===== src/rtl/alu_sequencer.sv =====
// alu_sequencer
// Multi-cycle control unit for the 4-bit CPU. Fetches 8-bit instructions
// from a synchronous ROM, decodes them and sequences the external
// combinational ALU and a synchronous data RAM. Holds the accumulator,
// carry flag and program counter.
//
// Ports
//   clk_i, rst_ni            clock, asynchronous active-low reset
//   run_i                    start/resume pulse (honoured in IDLE/HALT)
//   pc_o, instr_i            instruction ROM address / data (1-cycle latency)
//   mem_addr_o, mem_we_o,
//   mem_wdata_o, mem_rdata_i data RAM port (1-cycle read latency)
//   alu_a_o, alu_b_o,
//   alu_oc_o                 ALU operands and operation code
//   alu_result_i, alu_carry_i ALU outputs (combinational)
//   acc_o, carry_o           architectural accumulator and carry flag
//   busy_o, halted_o         status
//
// state  | meaning
// IDLE   | after reset, waiting for run_i
// FETCH  | pc_o presented to the ROM
// DECODE | instr_i valid: latch opcode, advance or load pc
// MEM    | RAM address presented for a read operand
// EXEC   | ALU/RAM operation; acc/carry update on the closing edge
// HALT   | stopped after HLT, waiting for run_i to resume

module alu_sequencer #(
    parameter int ALU_BIT_WIDTH        = 4,
    parameter int OPERATION_CODE_WIDTH = 3,
    parameter int ADDR_WIDTH           = 4
) (
    input  logic                            clk_i,
    input  logic                            rst_ni,
    input  logic                            run_i,
    output logic [ADDR_WIDTH-1:0]           pc_o,
    input  logic [7:0]                      instr_i,
    output logic [ADDR_WIDTH-1:0]           mem_addr_o,
    output logic                            mem_we_o,
    output logic [ALU_BIT_WIDTH-1:0]        mem_wdata_o,
    input  logic [ALU_BIT_WIDTH-1:0]        mem_rdata_i,
    output logic [ALU_BIT_WIDTH-1:0]        alu_a_o,
    output logic [ALU_BIT_WIDTH-1:0]        alu_b_o,
    output logic [OPERATION_CODE_WIDTH-1:0] alu_oc_o,
    input  logic [ALU_BIT_WIDTH-1:0]        alu_result_i,
    input  logic                            alu_carry_i,
    output logic [ALU_BIT_WIDTH-1:0]        acc_o,
    output logic                            carry_o,
    output logic                            busy_o,
    output logic                            halted_o
);

    localparam logic [2:0] S_IDLE   = 3'd0;
    localparam logic [2:0] S_FETCH  = 3'd1;
    localparam logic [2:0] S_DECODE = 3'd2;
    localparam logic [2:0] S_MEM    = 3'd3;
    localparam logic [2:0] S_EXEC   = 3'd4;
    localparam logic [2:0] S_HALT   = 3'd5;

    localparam logic [3:0] OP_NOP  = 4'h0;
    localparam logic [3:0] OP_LDA  = 4'h1;
    localparam logic [3:0] OP_STA  = 4'h2;
    localparam logic [3:0] OP_ADD  = 4'h3;
    localparam logic [3:0] OP_ADDI = 4'h4;
    localparam logic [3:0] OP_SUB  = 4'h5;
    localparam logic [3:0] OP_SUBI = 4'h6;
    localparam logic [3:0] OP_XOR  = 4'h7;
    localparam logic [3:0] OP_AND  = 4'h8;
    localparam logic [3:0] OP_OR   = 4'h9;
    localparam logic [3:0] OP_JMP  = 4'hA;
    localparam logic [3:0] OP_JC   = 4'hB;
    localparam logic [3:0] OP_HLT  = 4'hF;

    logic [2:0]               state_q, state_d;
    logic [ADDR_WIDTH-1:0]    pc_q, pc_d;
    logic [3:0]               op_q, op_d;
    logic [ALU_BIT_WIDTH-1:0] acc_q, acc_d;
    logic                     carry_q, carry_d;
    logic [ADDR_WIDTH-1:0]    addr_q, addr_d;

    logic [3:0]               dec_op;
    logic [ADDR_WIDTH-1:0]    dec_x;

    assign dec_op = instr_i[7:4];
    assign dec_x  = ADDR_WIDTH'(instr_i[3:0]);

    function automatic logic [OPERATION_CODE_WIDTH-1:0] oc_of(input logic [3:0] op);
        logic [OPERATION_CODE_WIDTH-1:0] oc;
        oc = '0;
        case (op)
            OP_ADD:  oc = OPERATION_CODE_WIDTH'(3'b100);
            OP_ADDI: oc = OPERATION_CODE_WIDTH'(3'b101);
            OP_SUB:  oc = OPERATION_CODE_WIDTH'(3'b111);
            OP_SUBI: oc = OPERATION_CODE_WIDTH'(3'b110);
            OP_XOR:  oc = OPERATION_CODE_WIDTH'(3'b001);
            OP_AND:  oc = OPERATION_CODE_WIDTH'(3'b010);
            OP_OR:   oc = OPERATION_CODE_WIDTH'(3'b011);
            default: oc = '0;
        endcase
        return oc;
    endfunction

    always_comb begin
        state_d = state_q;
        pc_d    = pc_q;
        op_d    = op_q;
        acc_d   = acc_q;
        carry_d = carry_q;
        addr_d  = addr_q;
        case (state_q)
            S_IDLE, S_HALT: begin
                if (run_i) state_d = S_FETCH;
            end
            S_FETCH: begin
                state_d = S_DECODE;
            end
            S_DECODE: begin
                op_d    = dec_op;
                pc_d    = pc_q + 1'b1;
                state_d = S_FETCH;
                case (dec_op)
                    OP_JMP: pc_d = dec_x;
                    // JC sees the carry committed by the previous instruction.
                    OP_JC:  if (carry_q) pc_d = dec_x;
                    OP_HLT: state_d = S_HALT;
                    OP_LDA, OP_ADD, OP_SUB, OP_XOR, OP_AND, OP_OR: begin
                        addr_d  = dec_x;
                        state_d = S_MEM;
                    end
                    OP_ADDI, OP_SUBI, OP_STA: begin
                        addr_d  = dec_x;
                        state_d = S_EXEC;
                    end
                    default: state_d = S_FETCH;
                endcase
            end
            S_MEM: begin
                state_d = S_EXEC;
            end
            S_EXEC: begin
                state_d = S_FETCH;
                case (op_q)
                    OP_LDA: acc_d = mem_rdata_i;
                    OP_ADD, OP_ADDI, OP_SUB, OP_SUBI: begin
                        acc_d   = alu_result_i;
                        carry_d = alu_carry_i;
                    end
                    OP_XOR, OP_AND, OP_OR: acc_d = alu_result_i;
                    default: acc_d = acc_q;
                endcase
            end
            default: state_d = S_IDLE;
        endcase
    end

    always_ff @(posedge clk_i or negedge rst_ni) begin
        if (!rst_ni) begin
            state_q <= S_IDLE;
            pc_q    <= '0;
            op_q    <= OP_NOP;
            acc_q   <= '0;
            carry_q <= 1'b0;
            addr_q  <= '0;
        end else begin
            state_q <= state_d;
            pc_q    <= pc_d;
            op_q    <= op_d;
            acc_q   <= acc_d;
            carry_q <= carry_d;
            addr_q  <= addr_d;
        end
    end

    // ALU and write-enable are decoded from the state register so that an
    // asynchronous reset drops them immediately, even mid-STA.
    always_comb begin
        alu_a_o  = '0;
        alu_b_o  = '0;
        alu_oc_o = '0;
        mem_we_o = 1'b0;
        if (state_q == S_EXEC) begin
            alu_a_o  = acc_q;
            alu_b_o  = (op_q == OP_ADDI || op_q == OP_SUBI) ? ALU_BIT_WIDTH'(1) : mem_rdata_i;
            alu_oc_o = oc_of(op_q);
            mem_we_o = (op_q == OP_STA);
        end
    end

    assign pc_o        = pc_q;
    assign mem_addr_o  = addr_q;
    assign mem_wdata_o = acc_q;
    assign acc_o       = acc_q;
    assign carry_o     = carry_q;
    assign busy_o      = (state_q == S_FETCH) || (state_q == S_DECODE) ||
                         (state_q == S_MEM)   || (state_q == S_EXEC);
    assign halted_o    = (state_q == S_HALT);

endmodule


===== config.mk =====
export PLATFORM = asap7
export DESIGN_NAME = alu_sequencer
export DESIGN_NICKNAME = d
export VERILOG_FILES = /design/src/rtl/alu_sequencer.sv
export SDC_FILE = /design/constraint.sdc
export NUM_CORES = 1
export LEC_CHECK = 0
export BUFFER_PORTS_ARGS = -buffer_cell BUFx2_ASAP7_75t_R
export CORE_ASPECT_RATIO = 1.5
export CORE_MARGIN = 1.2
export CORE_UTILIZATION = 50
export CORNER = TC
export DETAILED_ROUTE_END_ITERATION = 7
export PLACE_DENSITY = 0.78
export RECOVER_POWER = 100
export SYNTH_ARGS = -nofsm -noshare
export SYNTH_HDL_FRONTEND = slang
export SYNTH_SLANG_ARGS = --single-unit

===== constraint.sdc =====
# times in ps, capacitances in fF
create_clock -name clk_i -period 270 [get_ports clk_i]
set_input_delay 54 -clock clk_i [delete_from_list [all_inputs] [get_ports clk_i]]
set_output_delay 54 -clock clk_i [all_outputs]
set_load 1 [all_outputs]

Word level (Yosys, flattened, before mapping)
Index checks and enable logic that the tools add are counted.
W data, S select, Z words.
{"block": "totals", "regBits": 20, "input_bits": 20, "output_inout_bits": 31, "elab_cells": 61}
{"block": "op_classes", "addsub": 1, "eq_ne": 27, "muxes": 12, "reduce_logical": 15}
{"cell": "$eq A4 B3 Y1 const B", "n": 8}
{"cell": "$eq A4 B4 Y1 const B", "n": 7}
{"cell": "$pmux W3 S7", "n": 1}
{"cell": "$eq A4 B2 Y1 const B", "n": 4}
{"cell": "$mux W4", "n": 4}
{"cell": "$pmux W4 S2", "n": 2}
{"cell": "$pmux W3 S5", "n": 1}
{"cell": "$pmux W3 S3", "n": 1}
{"cell": "$reduce_or A9 Y1", "n": 1}
{"cell": "$eq A4 B1 Y1 const B", "n": 2}
{"cell": "$reduce_or A7 Y1", "n": 1}
{"cell": "$eq A3 B2 Y1 const B", "n": 2}
{"cell": "$eq A3 B3 Y1 const B", "n": 2}
{"cell": "$mux W3", "n": 2}
{"cell": "$reduce_and A2 Y1", "n": 3}
{"cell": "$reduce_or A6 Y1", "n": 1}
{"cell": "$add A4 B1 Y4 const B", "n": 1}
{"cell": "$logic_or A1 B1 Y1", "n": 4}
{"cell": "$reduce_or A4 Y1", "n": 1}
{"cell": "$eq A3 B1 Y1 const B", "n": 1}
{"cell": "$logic_not A3 Y1", "n": 1}
{"cell": "$reduce_or A3 Y1", "n": 1}
{"cell": "$ne A2 B2 Y1 const B", "n": 1}
{"cell": "$reduce_bool A2 Y1", "n": 1}
{"cell": "other kinds (2)", "n": 2}

Longest topological paths before layout
Gate-level depths: netlist (run 1).
{"block": "depth", "depth_word": 4, "ltp_mapped": 6, "mapped_depth_nobuf": 4}

Worst setup path before layout (run 1)
OpenSTA, ideal clock, no wires.
{"block": "synth_path", "kind": "register to output", "startpoint": "reg op_q[0]", "endpoint": "out alu_oc_o[1]", "t_arrival_ps": 178.7, "required_time_ps": 216.0, "setup_slack_ps": 37.3, "stages_incl_launch_ff": 6, "path_buffers": 1, "path_cell_list": "DFFASRHQNx1 > BUFx2 > INVx1 > AND3x1 > OA21x2 > OA21x2"}
{"block": "synth_via", "elab_chain_len": 3, "word_cells_on_any_way": 9, "cone_classes": "7 x eq/ne; 2 x mux"}
{"item": "from (decl)", "line_no": "75", "source": "logic [3:0] op_q, op_d;"}
{"item": "from (signal assigned)", "line_no": "166", "source": "op_q <= op_d;"}
{"item": "$eq A4 B4 Y1 (tied with other cells)", "line_no": "89", "source": "case (op)"}
{"item": "$pmux W3 S7 (*)", "line_no": "89"}
{"item": "$mux W3 (*)", "line_no": "180", "source": "if (state_q == S_EXEC) begin"}
{"item": "to (decl)", "line_no": "43", "source": "output logic [OPERATION_CODE_WIDTH-1:0] alu_oc_o,"}
Every way passes the cells marked *; elsewhere a longest branch is shown, timed or not.

Final worst setup path (run 1)
{"block": "layout_path", "startpoint": "reg op_q[3]", "endpoint": "out alu_oc_o[0]"}
The elaborated chain is that of the path after synthesis.

==> flow_results.org, run 1 <==
** Synthesis
- Most used standard cells in the synthesized netlist :: DFFASRHQNx1, INVx1, AND2x2
- In this run the cell area of the synthesized design comes to 22.0 um2.
- Synth top area share :: 34.5%
- Number of distinct standard cells referenced by the synthesized netlist :: 30
- Number of synthesized register bits :: 20
- Ranked by total cell area, the synthesized netlist is headed by DFFASRHQNx1, OA21x2, AND2x2, AO21x1, AND3x1.
- Post-Synthesis Mean Instance Area :: 0.124 um2
- In the synthesized netlist the async set-or-reset flop fraction comes to 100%.
- Proportion of synthesized chip area in sequential cells :: 34.5%
- Yosys Warn Count :: 1
- In the synthesized netlist the dominant register cell turns out to be DFFASRHQNx1.
- Summed over all instances, the cell type with the most area after synthesis is DFFASRHQNx1.
- Number of standard cells after synthesis :: 178

** Finish
- Finished Cell Area :: 29.4 um2
- Share of layout cells above drive strength 1 :: 46.1%
- At the end of the flow the core is filled with cells to 70.1%.
- Total number of nets in the final design :: 275
- Antenna diode count :: 0
- The area growth from synthesis to layout is 33.6%.

** Timing
- Clock Skews :: 3.56 ps
- Worst path setup slack after routing :: -21.3 ps
- Max-Slew Margin vs Limit :: 68.8%
- Share of the cycle needed by the critical path after routing :: 108%
- Final count of negative-setup-slack endpoints :: 8
- The total count of max-transition violations in the final report is 0.
- Setup repair after global routing missed its margin :: yes
- Final setup TNS :: -115 ps
- Tightest Pin Transition :: around 100 ps
- Derived from the worst setup path, the maximum achievable clock frequency is 3.43 GHz.
- Final hold violation count :: 0
- Final critical-path required period :: 291 ps

** Floorplanning
- The initialized floorplan defines 29 standard-cell rows.
- In this run the count of I/O pins placed on the die edge is 51.
- From left edge to right edge, the die measures 7.81 um.
- Die Footprint :: 82.2 um2
- From bottom edge to top edge, the die measures 10.5 um.
- Placeable Area :: roughly 42 um2
- Once the floorplan was initialized, standard cells occupied 52.5% of the core.

** Drt
- Detailed routing inserted a total of 1891 vias.
- Wirelength per Cell :: 1.59 um
- The first detailed-routing pass took 4 iterations.
- The detailed router finished its first iteration with 32 violations.
- Drc violations :: 0
- For this block, the routed nets add up to about 500 um of wire.
- Once detail routing completed, the nets flagged for antenna violations numbered 0.
- Dividing the detail-routed via count by the number of cells gives 6.06.

** CTS
- Clock-pin slew reported for the worst setup and hold paths after clock tree synthesis :: 34 ps
- Clock latency reported for the late side of the worst-skew pair :: roughly 46 ps
- The number of clock buffers added by TritonCTS is 3.
- TritonCTS built the clock tree.
- Clock Tree Root :: BUFx2
- For this design, the CTS-stage hold fixing added 0 buffers.
- The tree built by TritonCTS fans out to 20 sinks.
- In this run the number of H-tree levels came out at 1.
- Counting along the longest clock path gives a buffer depth of 2.

** Critical path
- The critical path is of the reg2out type.
- In this design, the stage delay of the slowest critical-path cell is approximately 75 ps.
- Type of element launching the critical path :: flop
- The signal on the critical path passes through BUFx3 > AND2x4 > OA21x2 > OA21x2 > BUFx3.
- Arrival @ worst endpoint :: 237 ps
- Data required, critical path :: 216 ps
- The largest individual stage delay along the critical path comes from the cell DFFASRHQNx1.
- The worst setup path is captured at a primary output.
- In this run the worst path has a maximum fanout of 6.

** Global routing
- Via count of the first global-routing pass :: 1802
- Tot GR Track Use :: 7.28%
- The first global-routing pass estimated 793 um of wire.
- Largest net degree at the start of global routing :: 21
- Global routing finished with a remaining overflow of 0.

** Job
- Max-cap violations :: 0

** Placed design
- Final HPWL DP :: approximately 390 um
- After detailed placement, the total cell area comes to 27.5 um2.
- Port Buffer Count :: 50
- Placer's final routability congestion estimate :: 0.526

** Hold path
- In this run the worst hold path is classified as in2async.

** Power
- Pleak :: 23.3 nW
- Max rail drop VDD :: 8410 uV
- For this design the ratio of total power to cell area is around 22000 nW/um2.

** Run status
- The run finished, with violations left.
- Violations in the final reports :: setup timing
## layout by cell type, fill, tap and decap left out, drive strengths merged
cell type,n
TIEHI,20
INV,22
NAND2,8
XNOR2,1
AOI21,3
OA211,3
AND5,5
AO21,15
AND2,17
AND3,14
OAI22,1
OR2,2
OAI21,2
AO221,5
BUF,74
OA21,14
NOR2,4
OR4,4
AND4,8
DFFASRHQN,20
OR5,1
NOR3,1
OR3,10
## logic make-up (layout without fill, tap and decap cells)
kind of cell / count (synthesis) / count (layout) / share of synthesized area, %
AND/OR/NAND/NOR: 74 / 74 / 32.5
XOR/XNOR: 1 / 1 / 0.729
buffers and inverters: 39 / 96 / 11.4
other: 1 / 20 / 0.199
flip-flops: 20 / 20 / 34.5
AO/OA/AOI/OAI: 43 / 43 / 20.7
## metrics by stage
step / setup WS (ps) / total power [mW] / hold slack (ps) / cells
floorplan: 37.3 / 0.475 / 32.8 / 197
global placement: 19.7 / 0.551 / 58.3 / 297
detailed placement: 19.0 / 0.554 / 57.5 / 297
CTS: -24.5 / 0.631 / 12.6 / 308
global route: -29.6 / 0.679 / 11.2 / 312
finish: -21.3 / 0.650 / 11.8 / 312
## area by class of cell
type	instances	area (um2)
fillers	252	12.5
clock buffers	4	0.394
repair buffers	70	5.69
inverters	22	1.06
well taps	58	1.69
flip-flops and latches	20	7.58
multi-input cells	118	12.1
tie cells	20	0.875
## final timing paths
| path | startpoint | to | slack [ps] | cells after the start |
|---|---|---|---|---|
| max | op_q[3] | alu_oc_o[0] | -21 | 5 |
| min | rst_ni | mem_addr_o[0] | 12 | 1 |
| max reg2reg | state_q[1] | pc_o[2] | 1 | 5 |
| min reg2reg | pc_o[3] | pc_o[3] | 57 | 1 |
| max in group asynchronous | rst_ni | carry_o | 233 | 1 |
| min in group clk_i | alu_carry_i | carry_o | 22 | 2 |
## power breakdown
| part | internal (mW) | leakage, nW | switching (mW) |
|---|---|---|---|
| Combinational | 0.226 | 19.3 | 0.197 |
| Clock | 0.0239 | 0.443 | 0.0267 |
| Sequential | 0.143 | 3.52 | 0.0325 |
## worst max-delay path: cells and delay by family, from the launching register on
kind	cells	cell delay, ps
AND/OR/NAND/NOR	1	21
AO/OA/AOI/OAI	2	45
buffers and inverters	2	50
flip-flops	1	75
## registers in the layout, indices dropped and copies added (netlist names)
| name | count |
|---|---|
| carry_o | 1 |
| pc_o | 4 |
| op_q | 4 |
| mem_addr_o | 4 |
| state_q | 3 |
| acc_o | 4 |
## routing by layer
metal / up-vias / routed length (um) / global-route usage [%]
M7: - / 0 / 0
M6: 0 / 0 / 0
M5: 0 / 12 / 1.75
M4: 14 / 71 / 2.73
M3: 132 / 249 / 15.8
M2: 996 / 162 / 14.8
M1: 749 / - / -
## timing repair
action                                  in CTS  in global routing
setup buffers                                7                  4
endpoints found under the setup margin      13                 13
pin swaps                                    6                  4
resized for setup                           11                  9
(Power assumes the default switching activity.)
==> run 2: changes to the inputs <==
Settings changed: CORE_UTILIZATION 50 to 53, CTS_BUF_LIST set to BUFx4_ASAP7_75t_R BUFx8_ASAP7_75t_R BUFx16f_ASAP7_75t_R, PLACE_DENSITY 0.78 to 0.82.
==> run 2 against run 1 <==
Effect of this change:
- the run still ends with setup timing unresolved
- setup slack lost 3.9 ps
- clock skew shrank 0.32 ps
- clock-buffer cell count is the same
- non-clock buffer count grew 6
- cell count grew 1.3%
- utilization grew 6.0 points
- highest routed layer unchanged
==> flow_results.org, run 2 (same netlist as run 1, synthesis figures left out) <==
** Timing
- The setup TNS is -152 ps (-37.0 ps).
- The final period utilization came to 109% (+1.4 points).
- Final Slew Violations :: 0 (unchanged)
- Tightest Pin Transition :: 99.0 ps (-0.805 ps)
- The timing-limited maximum frequency was 3.39 GHz (-1.3%).
- The final number of hold-violating endpoints was 0 (unchanged).
- The minimum hold slack is 9.30 ps (-2.52 ps).
- Final count of negative-setup-slack endpoints :: 14 (+6)
- The largest clock skew in the final design was 3.23 ps (-0.324 ps).
- Setup repair after global routing missed its margin :: yes
- The minimum clock period after layout was 295 ps (+3.88 ps).
- The worst max-slew margin expressed relative to the limit is 69.1% (+0.25 points).
- The post-route worst setup slack came to -25.2 ps (-3.88 ps).

** Critical path
- The worst register-to-register path begins at state_q[2].
- Delay of the slowest cell on the worst path :: 75 ps (about the same)
- The internal reg-to-reg setup slack was 0.9 ps (about the same).
- Traced cell by cell, the critical path runs through BUFx3 > AND2x2 > OA21x2 > OA21x2 > BUFx3.
- STA classifies the critical path endpoint as a primary output.
- The largest driver fanout on the critical path is 4 (-2).
- Data required, critical path :: 216 ps (about the same)
- Category of the most critical setup path :: reg2out
- The critical path starts at op_q[2].
- The data arrival time of the critical path came to 241 ps (+4 ps).
- Type of element launching the critical path :: flop
- Worst r2r dst :: pc_o[2]
- Critical-path cell with the highest stage delay :: DFFASRHQNx1
- R2R depth :: 5 (unchanged)
- Capturing instance or port of the critical path :: alu_oc_o[1]

** CTS
- The number of H-tree levels came to 1 (unchanged).
- The total clock sinks was 20 (unchanged).
- Number of buffers added by the clock tree synthesis step :: 3 (unchanged)
- The clock tree buffer depth was 2 (unchanged).
- The source-to-sink clock delay at the later pin of the worst-skew pair was 52 ps (+6 ps).
- TritonCTS built the clock tree.
- The post-CTS clock slew at the launch and capture registers of the worst setup and hold paths is 22 ps (-13 ps).
- The number of hold-repair buffers added at the cts stage is 0 (unchanged).
- Clock Tree Root :: BUFx4

** Power
- The largest vdd supply drop is 9000 uV (+7.1%).
- The power density of the placed cells came to 22700 nW/um2 (+2.5%).
- The overall power of the completed layout was 677 uW (+4.2%).
- Pleak :: 23.9 nW (+2.6%)

** Placed design
- The global placer's final weighted congestion is 0.532 (+1.2%).
- The sum of net half-perimeters after detailed placement came to 389 um (-0.10%).
- The minimum setup slack after placement was 15.7 ps (-3.35 ps).
- The count of port buffers added during placement came to 50 (unchanged).

** Drt
- The sum of routed wire length over all layers was 504 um (+1.8%).
- DRT antenna net count :: 0 (unchanged)
- The routed wire length per instance is 1.59 um (+0.53%).
- Number of search-and-repair iterations in the first detailed-routing pass :: 3 (-1)
- Starting DRT DRC Count :: 53 (+66%)
- The average via count per standard cell is 6.23 (+2.8%).
- The remaining design rule violation count was 0 (unchanged).
- Total vias in the final route :: 1969 (+4.1%)

** Global routing
- The total routing resource utilization after global routing was 7.74% (+0.46 points).
- The wire length of the first global-routing pass was 812 um (+2.4%).
- The via count of the first global-routing pass is 1806 (+0.22%).
- The maximum number of pins on one net before global-route repair is 21 (unchanged).
- Total global routing overflow :: 0 (unchanged)

** Job
- The max-cap check violation count was 0 (unchanged).

** Floorplanning
- Initial core utilization :: 56.1% (+3.6 points)
- Die Footprint :: 78.8 um2 (-4.2%)
- Placeable Area :: 39.2 um2 (-6.4%)
- The height of the die was 10.3 um (-2.2%).
- The die boundary width was 7.66 um (-2.0%).
- I/O pins :: 51 (unchanged)
- Number of standard-cell rows in the floorplan :: 28 (-3.4%)

** Finish
- Antenna diode count :: 0 (unchanged)
- The ratio of cells with drive above 1 in the final layout came to 47.7% (+1.6 points).
- Total number of nets in the final design :: 281 (+2.2%)
- Final Util :: 76.2% (+6.0 points)
- Leaving out fill and tap cells, the most frequent cell in the layout is BUFx2.
- Leaving out fill and tap cells, the most frequent cells in the layout are BUFx2, BUFx3, DFFASRHQNx1, TIEHIx1, INVx1.
- The area growth from synthesis to layout is 35.7%.
- The filler cell count is 231 (-8.3%).

** Run status
- Violations in the final reports :: setup timing
- The flow ran to the end, but the final reports show violations.

** Hold path
- In this run the worst hold path is classified as in2async.
==> run 2: cell types whose count changed in the layout (fill, tap and decap cells not counted), sizes merged <==
cell  delta
BUF      +6
==> run 2: how the worst min path moves through the flow <==
stage               startpoint  slack (ps)  cells after the start       end
finish                  rst_ni           9                      1   pc_o[0]
global route            rst_ni          11                      1   pc_o[2]
CTS                     rst_ni          10                      1   pc_o[0]
detailed placement     pc_o[3]          60                      1   pc_o[3]
global placement       pc_o[3]          58                      1   pc_o[3]
floorplan               rst_ni          33                      0  acc_o[0]
==> run 2: what timing repair did <==
action | in CTS | in global routing
hold endpoints to repair | 0 | 0
pin swaps | 10 | 9
gates resized for setup | 14 | 6
endpoints found under the setup margin | 13 | 15
setup buffers | 13 | 3
==> run 2: area by class of cell <==
type                       instances  area, um2  share of cell area [%]
inverter                          22       1.06                    3.57
timing repair buffer              76       6.12                    20.5
sequential                        20       7.58                    25.4
tie                               20      0.875                    2.93
tap                               56       1.63                    5.47
clock buffer                       4      0.481                    1.61
multi-input combinational        118       12.1                    40.5
==> run 2: routing by layer <==
layer	vias up	routed length (um)	share of wire [%]	track usage, %
M1	761	-	-	-
M2	1059	160	32	15.4
M3	132	266	53	16.7
M4	17	60	12	2.73
M5	0	16	3.2	2.46
M6	0	0	0	0
M7	-	0	0	0
==> run 2: critical path: cells and delay by family (launching register included) <==
| kind | cells | cell delay, ps |
|---|---|---|
| flip-flops | 1 | 75 |
| buffers and inverters | 2 | 48 |
| AO/OA/AOI/OAI | 2 | 46 |
| AND/OR/NAND/NOR | 1 | 21 |
==> run 2: power by group <==
group / total [mW] / switching (mW) / internal (mW)
clock network: 0.0598 / 0.0273 / 0.0325
logic: 0.442 / 0.205 / 0.237
registers: 0.175 / 0.0313 / 0.144
==> run 2: through the flow <==
step / std cells / cell area (um2)
after floorplan: 197 / 22.8
after global placement: 296 / 27.5
after detailed placement: 296 / 27.5
after CTS: 313 / 29.4
after global routing: 316 / 29.8
final: 316 / 29.8
==> run 3: changes to the inputs <==
Settings changed: BUFFER_PORTS_ARGS -buffer_cell BUFx2_ASAP7_75t_R to unset, CORE_UTILIZATION 53 to 61, DONT_BUFFER_PORTS set to 1, PLACE_DENSITY 0.82 to 0.79.
==> run 3 against run 2 <==
Effect of this change:
- the flow still finishes with violations (setup timing)
- power decreased by 16%
- hold slack got worse by 4.0 ps
- global-route usage increased by 0.18 points
- setup slack improved by 23 ps
- flip-flop and latch count unchanged
- utilization decreased by 2.8 points
- routed wire length decreased by 8.3%
- maximum frequency increased by 8.6%
- critical path depth decreased by 1
- highest routed layer unchanged
==> flow_results.org, run 3 (same netlist as run 1, synthesis figures left out) <==
** Power
- The switching power as a share of total power was 41.4% (+2.5 points).
- The leakage power figure came to 17.1 nW (-28%).
- The power density of the placed cells was 22900 nW/um2 (+0.85%).
- The total net switching power came to 234 uW (-11%).
- Seq pwr share :: 30.5% (+4.6 points)
- The internal power of the cells is 332 uW (-20%).
- The largest vdd supply drop came to 7130 uV (-21%).
- Portion of total power attributed to combinational logic :: 61.6% (-3.7 points)
- Clock power share :: 7.9% (-0.9 points)

** Drt
- Total vias in the final route :: 1653 (-16%)
- Via density per instance :: 6.56 (+5.3%)
- Starting DRT DRC Count :: 19 (-64%)
- The sum of routed wire length over all layers was 462 um (-8.3%).
- The routed wire length per instance came to 1.83 um (+15%).
- Drc violations :: 0 (unchanged)
- The count of TritonRoute iterations in the first routing pass was 3 (unchanged).
- DRT antenna net count :: 0 (unchanged)

** Finish
- The ratio of cells with drive above 1 in the final layout came to 31.0% (-17 points).
- The number of nets in the layout is 222 (-21%).
- Finished Cell Area :: 24.7 um2 (-17%)
- Antenna diode count :: 0 (unchanged)
- From synthesis to final layout, the design area changed by 12.5%.
- The filler cell count is 198 (-14%).
- The library cells used most frequently in the layout, excluding fill and tap cells, are DFFASRHQNx1, TIEHIx1, INVx1, AO21x1.

** CTS
- The total clock sinks was 20 (unchanged).
- Clock latency reported for the late side of the worst-skew pair :: 51 ps (about the same)
- The post-CTS clock slew at the launch and capture registers of the worst setup and hold paths came to 21 ps (about the same).
- The clock tree buffer depth is 2 (unchanged).
- Clock Tree Root :: BUFx4
- The number of CTS-inserted buffers was 3 (unchanged).
- CTS tree :: built
- The number of H-tree levels came to 1 (unchanged).

** Timing
- The setup TNS came to -1.88 ps (+150 ps).
- The worst max-slew margin expressed relative to the limit came to 68.6% (-0.48 points).
- F_max :: 3.68 GHz (+8.6%)
- The final period utilization is 101% (-8.6 points).
- Tightest Pin Transition :: 100 ps (+1.52 ps)
- The minimum clock period after layout came to 272 ps (-23.3 ps).
- Setup repair after global routing missed its margin :: yes
- The number of endpoints failing setup at the final stage came to 1 (-13).
- Final hold violation count :: 0 (unchanged)
- The total count of max-transition violations in the final report is 0 (unchanged).
- The post-route worst setup slack is -1.88 ps (+23.3 ps).
- The largest clock skew in the final design was 2.67 ps (-0.563 ps).

** Global routing
- The total overflow reported by the global router was 0 (unchanged).
- The M3 track demand over resource is 17.2% (+0.52 points).
- The wire length of the first global-routing pass is 735 um (-9.5%).
- Grt M4 use :: 3.83% (+1.1 points)
- Via count of the first global-routing pass :: 1626 (-10%)
- The total routing resource utilization after global routing is 7.92% (+0.18 points).
- Global-route track usage on M2 :: 14.8% (-0.55 points)
- The maximum number of pins on one net before global-route repair came to 21 (unchanged).
- In this run the most used layer during global routing was M3.

** Placed design
- The global placer's final weighted congestion is 0.534 (+0.39%).
- The count of port buffers added during placement is 0 (-100%).
- The sum of net half-perimeters after detailed placement is 367 um (-5.8%).
- Placed cell area :: 23.7 um2 (-14%)

** Run status
- The final reports fail on setup timing.
- The flow ran to the end, but the final reports show violations.

** Critical path
- Most frequent cell on the critical path :: OA21x2
- The largest stage delay on the critical path was 67 ps (-8 ps).
- Arrival @ worst endpoint :: 218 ps (-23 ps)
- R2R depth :: 5 (unchanged)
- The critical path in this run is classified as reg2out.
- STA classifies the critical path endpoint as a primary output.
- The largest driver fanout on the critical path was 5 (+1).
- Startpoint of the lowest-slack register-to-register path :: state_q[0]
- Data required, critical path :: 216 ps (about the same)
- The internal reg-to-reg setup slack was 4 ps (+3 ps).
- Critical-path cell with the highest stage delay :: DFFASRHQNx1
- STA classifies the critical path startpoint as a flop.
- Worst r2r dst :: pc_o[0]
- Critical path, cell by cell :: BUFx3 > AND2x2 > OA21x2 > OA21x2

** Hold path
- The startpoint identified for the worst hold timing path is alu_carry_i.
- Along the worst hold path, the cell count comes to 1.
- In this run the worst hold path is classified as in2reg.
- The path with the worst hold slack has its endpoint at carry_o.

** Floorplanning
- The core box area was 33.7 um2 (-14%).
- The die boundary width is 7.30 um (-4.7%).
- The initial core utilization was 65.2% (+9.1 points).
- The height of the die came to 9.75 um (-5.2%).
- Die Footprint :: 71.2 um2 (-9.6%)
- Number of standard-cell rows in the floorplan :: 26 (-7.1%)
- I/O pins :: 51 (unchanged)

** Job
- The max-cap check violation count is 0 (unchanged).
## run 3: cell count changes in the layout (fill, tap and decap cells not counted), sizes merged
| cell | previous run | this run |
|---|---|---|
| BUF | 80 | 20 |
## run 3: repair_timing
item                                    CTS  global route
pin swaps                                 3             2
resized for setup                         3             6
setup buffers                             7             1
endpoints found under the setup margin    9            11
endpoints found under the hold margin    20             0
hold buffers                              1             0
## run 3: power groups by stage
stage / combinational, mW / sequential, mW / clock, mW
2_1_floorplan: 0.308 / 0.167 / 0
3_3_place_gp: 0.304 / 0.187 / 0
3_5_place_dp: 0.308 / 0.188 / 0
4_1_cts: 0.346 / 0.172 / 0.0452
5_1_grt: 0.368 / 0.175 / 0.0479
6_report: 0.349 / 0.173 / 0.0446
## run 3: worst max-delay path by stage
stage	startpoint	to	slack, ps	cells past startpoint
2_1_floorplan	op_q[0]	alu_oc_o[1]	37	5
3_3_place_gp	op_q[2]	alu_b_o[3]	29	4
3_5_place_dp	state_q[1]	acc_o[3]	24	4
4_1_cts	op_q[2]	alu_b_o[1]	-2	4
5_1_grt	op_q[3]	alu_oc_o[0]	-9	4
6_report	op_q[2]	alu_oc_o[1]	-2	4
## run 3: metal layers
layer	routed length, um	part of all wire, %
M2	138	30
M3	239	52
M4	67	15
M5	17	3.7
M6	0	0
M7	0	0
## run 3: critical path, delay by kind of cell (launching register included)
family / cells / cell delay, ps
DFF: 1 / 67
buffers and inverters: 1 / 30
and+or+nand+nor: 1 / 23
AOI/OAI and AO/OA: 2 / 46
## run 3: layout make-up
cell class                 instances  area [um2]  share of cell area (%)
tap                               52        1.52                    6.13
multi-input combinational        118        12.0                    48.4
tie                               20       0.875                    3.54
clock buffer                       3       0.306                    1.24
inverter                          22        1.02                    4.12
timing repair buffer              17        1.47                    5.95
sequential                        20        7.58                    30.6
## run 3: metrics by stage
| stage | power, mW | utilization (%) | std cells | hold slack [ps] | worst slack (ps) |
|---|---|---|---|---|---|
| 2_1_floorplan | 0.475 | - | 197 | 32.8 | 37.3 |
| 3_3_place_gp | 0.490 | 70.1 | 241 | 33.3 | 28.7 |
| 3_5_place_dp | 0.496 | 70.1 | 241 | 33.2 | 24.1 |
| 4_1_cts | 0.563 | 73.1 | 251 | 5.01 | -2.46 |
| 5_1_grt | 0.591 | 73.3 | 252 | 3.50 | -9.26 |
| 6_report | 0.566 | 73.3 | 252 | 5.30 | -1.88 |
